File: src/rtl/acao_pkg.sv
// acao_pkg: action codes, motor encodings and state type for the toy action sequencer.
package acao_pkg;
  localparam logic [3:0] ACAO_IDLE = 4'd0;
  localparam logic [3:0] ACAO_FRENTE1 = 4'd1;
  localparam logic [3:0] ACAO_ESQUERDA = 4'd2;
  localparam logic [3:0] ACAO_FRENTE2 = 4'd3;
  localparam logic [3:0] ACAO_DIREITA = 4'd4;
  localparam logic [3:0] ACAO_RE = 4'd5;
  localparam logic [1:0] MOT_FRENTE = 2'b10;
  localparam logic [1:0] MOT_RE = 2'b01;
  localparam logic [1:0] MOT_PARA = 2'b00;
  typedef enum logic [2:0] {
    ST_IDLE,
    ST_FRENTE1,
    ST_ESQUERDA,
    ST_FRENTE2,
    ST_DIREITA,
    ST_RE
  } estado_t;
  function automatic logic [3:0] acao_code(input estado_t s);
    case (s)
      ST_FRENTE1:  return ACAO_FRENTE1;
      ST_ESQUERDA: return ACAO_ESQUERDA;
      ST_FRENTE2:  return ACAO_FRENTE2;
      ST_DIREITA:  return ACAO_DIREITA;
      ST_RE:       return ACAO_RE;
      default:     return ACAO_IDLE;
    endcase
  endfunction
  // Packed as {left, right}.
  function automatic logic [3:0] acao_motores(input estado_t s);
    case (s)
      ST_FRENTE1, ST_FRENTE2: return {MOT_FRENTE, MOT_FRENTE};
      ST_ESQUERDA:            return {MOT_RE, MOT_FRENTE};
      ST_DIREITA:             return {MOT_FRENTE, MOT_RE};
      ST_RE:                  return {MOT_RE, MOT_RE};
      default:                return {MOT_PARA, MOT_PARA};
    endcase
  endfunction
endpackage

File: src/rtl/acao_timer.sv
// acao_timer: prescaler plus step counter; done pulses on the last tick of the last step.
module acao_timer #(
  parameter int STEP_TICKS = 25000000,
  parameter int SW = 2
) (
  input  logic          clk,
  input  logic          rst_n,
  input  logic          i_clear,
  input  logic          i_enable,
  input  logic [SW-1:0] i_last,
  output logic          o_done
);
  localparam int PW = (STEP_TICKS > 2) ? $clog2(STEP_TICKS) : 1;
  logic [PW-1:0] r_pre;
  logic [SW-1:0] r_step;
  logic          w_pre_end;
  assign w_pre_end = r_pre == PW'(STEP_TICKS - 1);
  assign o_done = i_enable && w_pre_end && (r_step == i_last);
  // The owner clears on every state entry, so the step counter never runs past i_last.
  always_ff @(posedge clk or negedge rst_n) begin
    if (!rst_n) begin
      r_pre <= '0;
      r_step <= '0;
    end else if (i_clear) begin
      r_pre <= '0;
      r_step <= '0;
    end else if (i_enable) begin
      r_pre <= w_pre_end ? '0 : r_pre + PW'(1);
      r_step <= w_pre_end ? r_step + SW'(1) : r_step;
    end
  end
endmodule

File: src/rtl/sequenciador_acao.sv
// sequenciador_acao: steps the toy through frente/esquerda/frente/direita, with a timed
// reverse manoeuvre when an obstacle appears during a forward action.
module sequenciador_acao
  import acao_pkg::*;
#(
  parameter int STEP_TICKS = 25000000,
  parameter int ACT_STEPS = 4,
  parameter int BACKOFF_STEPS = 2
) (
  input  logic       clk,
  input  logic       rst_n,
  input  logic       start,
  input  logic       pause,
  input  logic       obstacle,
  output logic       b3,
  output logic       b2,
  output logic       b1,
  output logic       b0,
  output logic [1:0] motor_l,
  output logic [1:0] motor_r,
  output logic       running,
  output logic       seq_done
);
  localparam int MAX_STEPS = (ACT_STEPS > BACKOFF_STEPS) ? ACT_STEPS : BACKOFF_STEPS;
  localparam int SW = (MAX_STEPS > 2) ? $clog2(MAX_STEPS) : 1;
  estado_t       r_state, r_target, w_next;
  logic          r_start_q;
  logic [3:0]    r_code;
  logic [1:0]    r_motor_l, r_motor_r;
  logic          r_running, r_seq_done;
  logic          w_start_edge, w_clr, w_done;
  logic [SW-1:0] w_last;
  assign w_start_edge = start && !r_start_q;
  assign w_clr = (r_state == ST_IDLE) || (w_next != r_state);
  assign w_last = (r_state == ST_RE) ? SW'(BACKOFF_STEPS - 1) : SW'(ACT_STEPS - 1);
  assign {b3, b2, b1, b0} = r_code;
  assign motor_l = r_motor_l;
  assign motor_r = r_motor_r;
  assign running = r_running;
  assign seq_done = r_seq_done;
  acao_timer #(.STEP_TICKS(STEP_TICKS), .SW(SW)) u_timer (
    .clk(clk),
    .rst_n(rst_n),
    .i_clear(w_clr),
    .i_enable(!pause),
    .i_last(w_last),
    .o_done(w_done)
  );
  // Obstacle is checked before done so it wins on the final cycle of a forward action.
  always_comb begin
    w_next = r_state;
    if (!pause)
      case (r_state)
        ST_IDLE:     w_next = w_start_edge ? ST_FRENTE1 : ST_IDLE;
        ST_FRENTE1:  w_next = obstacle ? ST_RE : (w_done ? ST_ESQUERDA : ST_FRENTE1);
        ST_ESQUERDA: w_next = w_done ? ST_FRENTE2 : ST_ESQUERDA;
        ST_FRENTE2:  w_next = obstacle ? ST_RE : (w_done ? ST_DIREITA : ST_FRENTE2);
        ST_DIREITA:  w_next = w_done ? ST_IDLE : ST_DIREITA;
        ST_RE:       w_next = w_done ? r_target : ST_RE;
        default:     w_next = ST_IDLE;
      endcase
  end
  always_ff @(posedge clk or negedge rst_n) begin
    if (!rst_n) begin
      r_state <= ST_IDLE;
      r_target <= ST_ESQUERDA;
      r_start_q <= 1'b0;
      r_code <= ACAO_IDLE;
      r_motor_l <= MOT_PARA;
      r_motor_r <= MOT_PARA;
      r_running <= 1'b0;
      r_seq_done <= 1'b0;
    end else begin
      r_start_q <= start;
      r_state <= w_next;
      if (w_next == ST_RE && r_state != ST_RE)
        r_target <= (r_state == ST_FRENTE1) ? ST_ESQUERDA : ST_DIREITA;
      r_code <= acao_code(w_next);
      {r_motor_l, r_motor_r} <= pause ? {MOT_PARA, MOT_PARA} : acao_motores(w_next);
      r_running <= w_next != ST_IDLE;
      r_seq_done <= (r_state == ST_DIREITA) && (w_next == ST_IDLE);
    end
  end
endmodule

File: config.mk
export PLATFORM = ihp-sg13g2
export DESIGN_NAME = sequenciador_acao
export DESIGN_NICKNAME = d
export VERILOG_FILES = /design/src/rtl/acao_pkg.sv /design/src/rtl/acao_timer.sv /design/src/rtl/sequenciador_acao.sv
export SDC_FILE = /design/constraint.sdc
export NUM_CORES = 1
export LEC_CHECK = 0
export BUFFER_PORTS_ARGS = -buffer_cell sg13g2_buf_2
export CORE_MARGIN = 25
export CORE_UTILIZATION = 64
export CTS_CLUSTER_DIAMETER = 30
export DETAILED_ROUTE_END_ITERATION = 12
export PLACE_DENSITY = 0.86
export SKIP_LAST_GASP = 1
export SLEW_MARGIN = 10
export SYNTH_ARGS = -nofsm -noshare
export SYNTH_HDL_FRONTEND = slang
export SYNTH_HIERARCHICAL = 1
export SYNTH_SLANG_ARGS = --single-unit
File: constraint.sdc
create_clock -name clk -period 5.8 [get_ports clk]
set_clock_uncertainty 0.1 [all_clocks]
set_input_delay 0.87 -clock clk [delete_from_list [all_inputs] [get_ports clk]]
set_output_delay 0.87 -clock clk [all_outputs]
set_load 0.1 [all_outputs]
* After elaboration in Yosys (flattened, before gate mapping)
Index checks and enable logic that the tools add are counted. W data, S select, Z words.
Operators by class: multiplexer cells 21, reduce and logical (&&, ||, !) cells 14, equality and inequality tests 15, add/subtract/negate cells 2
Operators with widths (count):
- $mux W25 | 3
- $add A25 B1 Y25 const B | 1
- $eq A25 B25 Y1 const B | 1
- $mux W3 | 7
- $pmux W3 S6 | 1
- $pmux W4 S4 | 1
- $pmux W3 S5 | 1
- $eq A3 B2 Y1 const B | 4
- $eq A3 B3 Y1 const B | 4
- $mux W2 | 5
- $eq A3 B1 Y1 const B | 2
- $logic_not A3 Y1 | 2
- $logic_and A1 B1 Y1 | 5
- $mux W4 | 1
- $ne A3 B3 Y1 | 1
- $ne A3 B3 Y1 const B | 1
- $reduce_bool A3 Y1 | 1
- $add A2 B1 Y2 const B | 1
- $eq A2 B2 Y1 | 1
- $logic_not A1 Y1 | 2
- $mux W1 | 2
- $ne A2 B1 Y1 const B | 1
- $reduce_and A2 Y1 | 1
- $reduce_bool A2 Y1 | 1
- other kinds (2) | 2
Word-level totals: logic and storage cells 62, register bits 44, output and inout port bits 10, bits of input ports 5

* Longest topological paths before layout
Gate-level depths: netlist (run 1).
word-level depth 12, gate-level depth with buffers 16, depth with buffers taken out 14

* Modules after synthesis
Netlist (run 1), hierarchy kept.
By module, submodules not included:
- acao_timer | cells an instance 166, instances 1, sequential area each 1322.7 sq um, area an instance 2705.3 sq um
- sequenciador_acao | cells an instance 85, instances 1, sequential area each 734.8 sq um, area an instance 1467.8 sq um

* Least setup slack after synthesis (run 1)
Ideal clock, no wire load.
path type input port to flip-flop, from in pause, to reg u_timer.r_pre[24], library setup time 122 ps, path buffers 3, slack 2777 ps, stages on the path 16, arrival time 2801 ps, required time 5578 ps, cells stage by stage buf_8 inv_2 buf_2 nand4_1 nor3_1 nor2b_2 nand3b_1 a21oi_1 o21ai_1 o21ai_1 buf_1 nor2_1 nor3_1 nand4_1 xor2_1 nor2_1
On the way: word-level cells in the longest chain between the ends 10, elaborated cells on any way between the ends 16, those cells by class 2 x eq/ne; 10 x mux; 4 x reduce/logical
Ends and longest elaborated chain:
- start: declaration | RTL line sequenciador_acao.sv:13 | input logic pause,
- $logic_not A1 Y1 (*)
- $logic_and A1 B1 Y1 (*) (2 in series) | RTL line acao_timer.sv:18 | assign o_done = i_enable && w_pre_end && (r_step == i_last);
- via w_done | RTL line sequenciador_acao.sv:31 | logic w_start_edge, w_clr, w_done;
- $mux W3 or $mux W2 (tied branches) | RTL line sequenciador_acao.sv:57, sequenciador_acao.sv:55
- $mux W3 (on tied branches) | RTL line sequenciador_acao.sv:57, sequenciador_acao.sv:55
- $pmux W3 S6 (*) | RTL line sequenciador_acao.sv:53 | case (r_state)
- $mux W3 (*) | RTL line sequenciador_acao.sv:52 | if (!pause)
- $ne A3 B3 Y1 (*) | RTL line sequenciador_acao.sv:34 | assign w_clr = (r_state == ST_IDLE) || (w_next != r_state);
- $logic_or A1 B1 Y1 (*) | RTL line sequenciador_acao.sv:34
- via w_clr | RTL line sequenciador_acao.sv:31
- $ne A2 B1 Y1 (no line) or $mux W25 (tied branches)
- end signal: assignment | RTL line acao_timer.sv:28 | r_pre <= w_pre_end ? '0 : r_pre + PW'(1);
- end: declaration | RTL line acao_timer.sv:14 | logic [PW-1:0] r_pre;
The timed path passes the listed nets; every way through them passes the cells marked *. A chain may end at the register's enable or synchronous reset.

* Worst setup path after layout (run 1)
from reg u_timer.r_pre[3], to reg u_timer.r_pre[19]
On the way: word-level cells in the longest chain between the ends 10, elaborated cells on any way between the ends 19, those cells by class 1 x add/sub; 3 x eq/ne; 12 x mux; 3 x reduce/logical
Ends and longest elaborated chain:
- $eq A25 B25 Y1 (*) | RTL line acao_timer.sv:17 | assign w_pre_end = r_pre == PW'(STEP_TICKS - 1);
- $logic_and A1 B1 Y1 (*) (2 in series) | RTL line acao_timer.sv:18
- via w_done | RTL line sequenciador_acao.sv:31
- $mux W3 or $mux W2 (tied branches) | RTL line sequenciador_acao.sv:57, sequenciador_acao.sv:55
- $mux W3 (on tied branches) | RTL line sequenciador_acao.sv:57, sequenciador_acao.sv:55
- $pmux W3 S6 (*) | RTL line sequenciador_acao.sv:53
- $mux W3 (*) | RTL line sequenciador_acao.sv:52
- $ne A3 B3 Y1 (*) | RTL line sequenciador_acao.sv:34
- $logic_or A1 B1 Y1 (*) | RTL line sequenciador_acao.sv:34
- via w_clr | RTL line sequenciador_acao.sv:31
- $ne A2 B1 Y1 (no line) or $mux W25 (tied branches)
The timed path passes the listed nets; every way through them passes the cells marked *. The select of a mux whose other input is x is not followed.

==> summary.txt, run 1 <==
Outcome
  – Status: finished clean

GRT
  – Pin count of the biggest net entering global routing: 9
  – Overall global routing resource usage: 5.460%
  – Initial antenna violation count: 0
  – Vias in the first global route: 1857
  – First-pass GRT wire length: 10930 um
  – Overflow after GRT: 0

Placement
  – Detailed Place HPWL: about 5000 um
  – Placed cell count: ~270
  – Pre-CTS setup slack: ~2.6 ns
  – I/O Buffers: 13
  – GP Congestion: between 0.4 and 0.5

Yosys
  – Compound-Gate Fraction of Synth Area: between 8 and 9%
  – Syn Area/Cell: 16.63 um^2
  – Synthesized instance count: approximately 250
  – Main combinational cell family by area after synthesis: simple AND/OR/NAND/NOR gates
  – Seq cells post-synth: 42
  – Ranking of synthesized cells by area: dfrbpq_1 (49%), xor2_1 (5.6%), nor2_1 (4.7%), a21oi_1 (3.9%), nand3_1 (3.9%)
  – Mux contribution to synthesized area: 0%
  – Syn Std Cell Area: roughly 4200 um^2
  – XOR/XNOR Fraction of Synth Area: 6.609%
  – Sequential share of the synthesized area: between 40% and 50%
  – Area leader, netlist: dfrbpq_1
  – Ys Warns: 4
  – Yosys top cell area share: 49.30%
  – Post-synth cell types: 37
  – Net Count, Synth: about 260
  – Simple-gate share of the synthesized area: 30.43%

Floorplan
  – Core area: roughly 6000 um^2
  – Die W: 130.8 um
  – Total die area: approximately 17000 um^2
  – Die Ht: 130.8 um
  – TAP cells: 0
  – Initial Util: 68.86%
  – Core Rows: 20
  – Ports: 15

Route
  – Antenna Nets Post-Route: 0
  – Vias/cell: approximately 6.7
  – DR pass1 iterations: 4
  – Total Routed Length: 6570 um
  – Wire per inst: 22.89 um
  – Vias: 1914
  – Starting DRT DRC Count: 147
  – Final routed DRC violation total: 0

Setup path
  – Crit path max fanout: 8
  – CP required: 5.80 ns
  – Crit. End Element: flip-flop
  – Crit Path Category: reg -> reg
  – CP top delay family: simple AND/OR/NAND/NOR gates
  – Cells along the critical path: nand4_1 > nor4_2 > nand4_1 > nor3_1 > nor2b_2 > nand3b_1 > a21oi_1 > o21ai_1 > o21ai_1 > buf_1 > buf_1 > buf_1 > nor2b_1 > nand2_1 > nand3_1
  – Most frequent CP cell: buf_1
  – CP Launch Type: flip-flop
  – Critical Path AT: 3.07 ns
  – CP bufs+invs: 3
  – Slowest stage cell on the critical path: nor3_1
  – Max stage delay on crit path: approximately 0.46 ns

STA
  – Max-fanout violation count: 0
  – Post-route minimum period: 3.066 ns
  – Hold Violations, Final: 0
  – Achievable Freq: 326.2 MHz
  – Final setup viols: 0
  – Final Slew Violations: 0
  – RSZ-0062 raised after global routing: no
  – Setup_tns: 0 ns
  – Slew Limit Headroom: 79.53%
  – Worst Slack Setup Final: 2.734 ns
  – Worst slew pin tran: about 0.51 ns
  – Period utilization: 52.85%

Min path
  – Hold Path Class: reg -> reg

Clocking
  – CTS root buffer: buf_4
  – CTS resizes: 0
  – Clock Sinks: 42
  – H-tree Lvls: 3
  – Max Root-Sink Buffers: 2
  – Post-CTS setup buffer count: 0
  – CTS tree: built
  – Clk slew on worst S/H paths: 0.04 ns
  – CTS Hold Bufs: 0
  – TritonCTS Buffers: 9
  – Worst-Skew Late Latency: roughly 0.23 ns

Power
  – PwrDens: 139.9 nW/um^2
  – Leak pwr: approximately 120 nW
  – Switch share: 19.48%
  – Clock group share of total power: roughly a fifth
  – Comb power frac: 10.7%
  – Maximum vdd drop: 1266 uV
  – Reg power frac: between 60% and 70%
  – Net Sw Power: 0.1214 mW
  – Overall Power: 0.6233 mW
  – Power Internal: roughly 0.5 mW

Final layout
  – Fill count: 261
  – Fin nets: 288
  – Post-route insts no fill: 287
  – Layout cell share with drive strength beyond 1: 12.20%
  – N_diodes: 0
  – Syn-to-layout area delta: 6.739%

Run
  – Max Cap Viol: 0
-- routing by layer --
| metal | routed length [um] | global-route usage (%) | vias to the layer above |
|---|---|---|---|
| Metal5 | 24 | 0 | - |
| Metal4 | 329 | 0 | 2 |
| Metal1 | - | - | 979 |
| Metal2 | 3640 | 15.23 | 862 |
| Metal3 | 2575 | 7.503 | 71 |
-- per-stage QoR --
stage          hold WS [ns]  area [um^2]  util, %
2_1_floorplan        0.1894         4173        -
3_3_place_gp         0.2019         4291    70.81
4_1_cts              0.2149         4454    73.50
6_report             0.2135         4454    73.50
3_5_place_dp         0.2033         4291    70.81
5_1_grt              0.2270         4454    73.50
-- cells by family after synthesis --
| family | Yosys count |
|---|---|
| other cells | 2 |
| buf+inv | 20 |
| xor+xnor | 19 |
| compound gates | 36 |
| flops | 42 |
| simple gates | 132 |
-- registers in the layout, indices dropped and copies added, names as in the netlist --
signal and flops:
motor_l 2, motor_r 2, r_code 3, r_start_q 1, r_state 3, r_target 2
running 1, seq_done 1, u_timer/r_pre 25, u_timer/r_step 2
-- area by class of cell --
cell class | count | area, um^2 | share of cell area [%]
Sequential cell | 42 | 2058 | 46.19
Multi-Input combinational cell | 187 | 1909 | 42.85
Timing Repair Buffer | 30 | 241.3 | 5.418
Clock buffer | 9 | 130.6 | 2.933
Inverter | 11 | 68.95 | 1.548
Clock inverter | 6 | 32.66 | 0.7332
Tie cell | 2 | 14.52 | 0.3259
-- layout by cell type (no fill, tap or decap), types with 8 or more instances in the layout --
cell type  instances
dfrbpq_1          42
nor2_1            27
nand2_1           18
a21oi_1           18
nand3_1           18
buf_1             17
xor2_1            16
inv_1             14
buf_2             13
nand4_1           13
nor3_1            12
o21ai_1           10
buf_4              9
nand2b_1           8
-- worst reg2reg max path: stages (launching register included) --
cell      delay [ns]
dfrbpq_1        0.22
nand4_1         0.32
nor4_2          0.23
nand4_1         0.36
nor3_1          0.46
nor2b_2         0.25
nand3b_1        0.10
a21oi_1         0.10
o21ai_1         0.08
o21ai_1         0.06
buf_1           0.18
buf_1           0.18
buf_1           0.14
nor2b_1         0.06
nand2_1         0.05
nand3_1         0.07
-- path summary, 6_finish.rpt --
check / slack, ns / cells past startpoint / from / to
max: 2.73 / 15 / u_timer/r_pre[3] / u_timer/r_pre[19]
min: 0.21 / 1 / r_target[2] / r_target[2]
max reg2reg: 2.73 / 15 / u_timer/r_pre[3] / u_timer/r_pre[19]
min reg2reg: 0.21 / 1 / r_target[2] / r_target[2]
max in group asynchronous: 4.06 / 4 / rst_n / u_timer/r_pre[10]
min in group asynchronous: 0.77 / 1 / rst_n / motor_l[0]
-- synth_stat cells --
cell type / n
a21o_1: 4
a21oi_1: 18
a21oi_2: 1
a221oi_1: 3
and2_1: 4
and3_1: 1
and4_1: 2
and4_2: 1
buf_1: 4
buf_2: 1
buf_4: 1
buf_8: 3
dfrbpq_1: 42
inv_1: 8
inv_2: 2
inv_4: 1
nand2_1: 18
nand2b_1: 8
nand3_1: 18
nand3b_1: 6
nand4_1: 13
nor2_1: 27
nor2_2: 2
nor2b_1: 4
nor2b_2: 1
nor3_1: 12
nor3_2: 1
nor4_1: 4
nor4_2: 4
o21ai_1: 10
or2_1: 3
or3_1: 1
or4_1: 2
tiehi: 1
tielo: 1
xnor2_1: 3
xor2_1: 16
-- power by group through the flow --
stage | Sequential, mW | Clock (mW) | Combinational, mW
finish | 0.433 | 0.123 | 0.0667
global route | 0.436 | 0.137 | 0.0732
CTS | 0.433 | 0.126 | 0.0673
detailed placement | 0.438 | 0 | 0.0667
global placement | 0.436 | 0 | 0.0660
floorplan | 0.445 | 0 | 0.0435
(Power assumes the default switching activity.)
==> run 2, diff against run 1 <==
--- a/config.mk
+++ b/config.mk
@@ -7,10 +7,10 @@
 export LEC_CHECK = 0
 export BUFFER_PORTS_ARGS = -buffer_cell sg13g2_buf_2
 export CORE_MARGIN = 25
-export CORE_UTILIZATION = 64
+export CORE_UTILIZATION = 54
 export CTS_CLUSTER_DIAMETER = 30
 export DETAILED_ROUTE_END_ITERATION = 12
-export PLACE_DENSITY = 0.86
+export PLACE_DENSITY = 0.77
 export SKIP_LAST_GASP = 1
 export SLEW_MARGIN = 10
 export SYNTH_ARGS = -nofsm -noshare
==> constraint.sdc (replaced) <==
create_clock -name clk -period 2.8 [get_ports clk]
set_clock_uncertainty 0.1 [all_clocks]
set_input_delay 0.42 -clock clk [delete_from_list [all_inputs] [get_ports clk]]
set_output_delay 0.42 -clock clk [all_outputs]
set_load 0.1 [all_outputs]
==> run 2 against run 1 <==
Clock-buffer cell count did not move. Maximum frequency rose by 30%. Total power grew 110%. Hold slack lost 0.030 ns. Critical path depth decreased by 1. Routed wire length rose by 1.5%. Register-to-register slack lost 2.3 ns. Combinational power is 110% higher. Final cell count grew 0.35%. Utilization shrank 12 points. Worst setup slack got worse by 2.3 ns.
==> summary.txt, run 2 (synthesis results as in run 1) <==
Floorplan
  – Initial Util: 57.44%
  – Die Ht: 137.9 um
  – Die W: 137.9 um
  – Core area: 7265 um^2
  – Core Rows: 22
  – Total die area: 19020 um^2
  – TAP cells: 0
  – Ports: 15

GRT
  – GR Util Metal2: 12.50%
  – Initial antenna violation count: 0
  – GRT Max-Usage Layer: Metal2
  – Overflow after GRT: 0
  – First-pass GRT wire length: about 11000 um
  – Pin count of the biggest net entering global routing: 9
  – Metal3 Usage GRT: 8.101%
  – Overall global routing resource usage: 5.031%
  – Metal4 Resource Use GR: 0%
  – Vias in the first global route: 1920

Clocking
  – Clk slew on worst S/H paths: roughly 0.050 ns
  – CTS tree: built
  – CTS Hold Bufs: 0
  – Post-CTS setup buffer count: 0
  – CTS resizes: 0
  – Worst-Skew Late Latency: 0.23 ns
  – H-tree Lvls: 3
  – Max Root-Sink Buffers: 2
  – Clock Sinks: 42
  – CTS root buffer: buf_4
  – TritonCTS Buffers: 9

Power
  – Clock group share of total power: 20.2%
  – PwrDens: 290.9 nW/um^2
  – Leak pwr: 194.3 nW
  – Switch share: about a fifth
  – Power Internal: 1.039 mW
  – Maximum vdd drop: about 2700 uV
  – Comb power frac: a little over a tenth
  – Net Sw Power: ~0.26 mW
  – Reg power frac: a little under 70%

Final layout
  – Reg area: 2058 um^2
  – Largest Register: u_timer/r_pre
  – Multi-input logic area: 1909 um^2
  – Most frequent cells in the layout: dfrbpq_1 (42), nor2_1 (27)
  – Syn-to-layout area delta: 6.913%
  – Fin nets: 289
  – N_diodes: 0
  – Fill count: just under 400
  – Leading cell type in the layout, fill and taps excluded: dfrbpq_1
  – Largest register FFs: 25
  – Layout cell share with drive strength beyond 1: 12.15%
  – Biggest regs: u_timer/r_pre x25, r_code x3, r_state x3
  – Final instance area: approximately 4500 um^2

Setup path
  – R2R setup slack: 0.44 ns
  – Critical Path AT: 2.36 ns
  – Cells along the critical path: or4_1 > nor4_1 > nand4_1 > nor3_1 > nor2b_2 > nand3b_1 > a21oi_1 > o21ai_1 > o21ai_1 > nor2_1 > nor3_1 > nand4_1 > xor2_1 > nor2_1
  – CP bufs+invs: 0
  – FF-to-FF End: u_timer/r_pre[24]
  – CP required: 2.80 ns
  – Reg2reg start: u_timer/r_pre[9]
  – Slowest stage cell on the critical path: dfrbpq_1
  – Crit path max fanout: 5
  – CP top delay family: simple AND/OR/NAND/NOR gates
  – CP Launch Type: flip-flop
  – R2r worst-path depth: 14
  – Crit. End Element: flip-flop
  – Max stage delay on crit path: 0.23 ns
  – Crit Path Category: reg -> reg

STA
  – Worst Hold Slack: 0.1834 ns
  – RSZ-0062 raised after global routing: no
  – Hold Violations, Final: 0
  – Worst slew pin tran: 0.5180 ns
  – Slew Limit Headroom: 79.34%
  – Final Slew Violations: 0
  – Period utilization: 84.27%
  – Post-route minimum period: 2.360 ns
  – Setup_tns: 0 ns
  – Max-fanout violation count: 0
  – Final setup viols: 0
  – Achievable Freq: 423.8 MHz

Route
  – WL Metal2: 3447 um
  – WL Metal3: 3070 um
  – Vias/cell: 6.490
  – DR pass1 iterations: 4
  – Final routed DRC violation total: 0
  – Total Routed Length: between 6000 and 7000 um
  – Antenna Nets Post-Route: 0
  – Starting DRT DRC Count: 95
  – Wire per inst: 23.16 um
  – Vias: 1869
  – Metal4 wire len: 152 um

Placement
  – GP Congestion: about 0.46
  – Detailed Place HPWL: between 4000 and 5000 um
  – DP Area: 4298 um^2
  – I/O Buffers: 13

Min path
  – Hold-critical path depth: 1
  – Min-Delay Startpoint: start
  – Hold Path Class: in -> reg
  – Hold Path End: r_start_q

Run
  – Max Cap Viol: 0

Outcome
  – Status: finished clean
==> run 2: changes by cell type in the layout (fill, tap and decap cells not counted), sizes merged <==
cell / before / now
buf: 39 / 40
==> run 2: cell type report <==
class	count	share of cell area (%)
clock buffer	9	2.928
clock inverter	6	0.7320
inverter	11	1.545
multi-input combinational	187	42.78
sequential	42	46.12
tie	2	0.3253
timing repair buffer	31	5.571
==> run 2: power groups by stage <==
stage | Combinational [mW] | Clock [mW] | Sequential [mW]
2_1_floorplan | 0.0901 | 0 | 0.921
3_3_place_gp | 0.135 | 0 | 0.905
3_5_place_dp | 0.136 | 0 | 0.908
4_1_cts | 0.137 | 0.273 | 0.898
5_1_grt | 0.152 | 0.297 | 0.904
6_report | 0.137 | 0.263 | 0.899
==> run 2: routing by layer <==
layer / share of wire, % / up-vias
Metal2: 52 / 861
Metal4: 2.3 / 0
Metal3: 46 / 29
Metal1: - / 979
Metal5: 0 / -
==> run 2: worst max path at each step <==
stage	start	end	cells after the start
after floorplan	u_timer/r_pre[3]	u_timer/r_pre[24]	15
final	u_timer/r_pre[9]	u_timer/r_pre[24]	14
after detailed placement	u_timer/r_pre[9]	u_timer/r_pre[4]	13
after CTS	u_timer/r_pre[9]	u_timer/r_pre[24]	14
after global routing	u_timer/r_pre[9]	u_timer/r_pre[24]	14
after global placement	u_timer/r_pre[9]	u_timer/r_pre[24]	14
==> run 2: metrics by stage <==
stage	util (%)	power (mW)	setup WS, ns	std cells
final	61.41	1.298	0.4404	288
after global routing	61.41	1.353	0.1641	288
after CTS	61.41	1.308	0.4370	288
after detailed placement	59.17	1.044	0.4726	273
after global placement	59.17	1.040	0.5236	273
after floorplan	-	1.011	0.1688	251
==> run 2: worst reg2reg max path, stage by stage (launching register included) <==
cell and delay [ns]:
dfrbpq_1 0.23, or4_1 0.22, nor4_1 0.23, nand4_1 0.22, nor3_1 0.17, nor2b_2 0.17
nand3b_1 0.10, a21oi_1 0.10, o21ai_1 0.08, o21ai_1 0.06, nor2_1 0.08, nor3_1 0.14
nand4_1 0.16, xor2_1 0.13, nor2_1 0.06
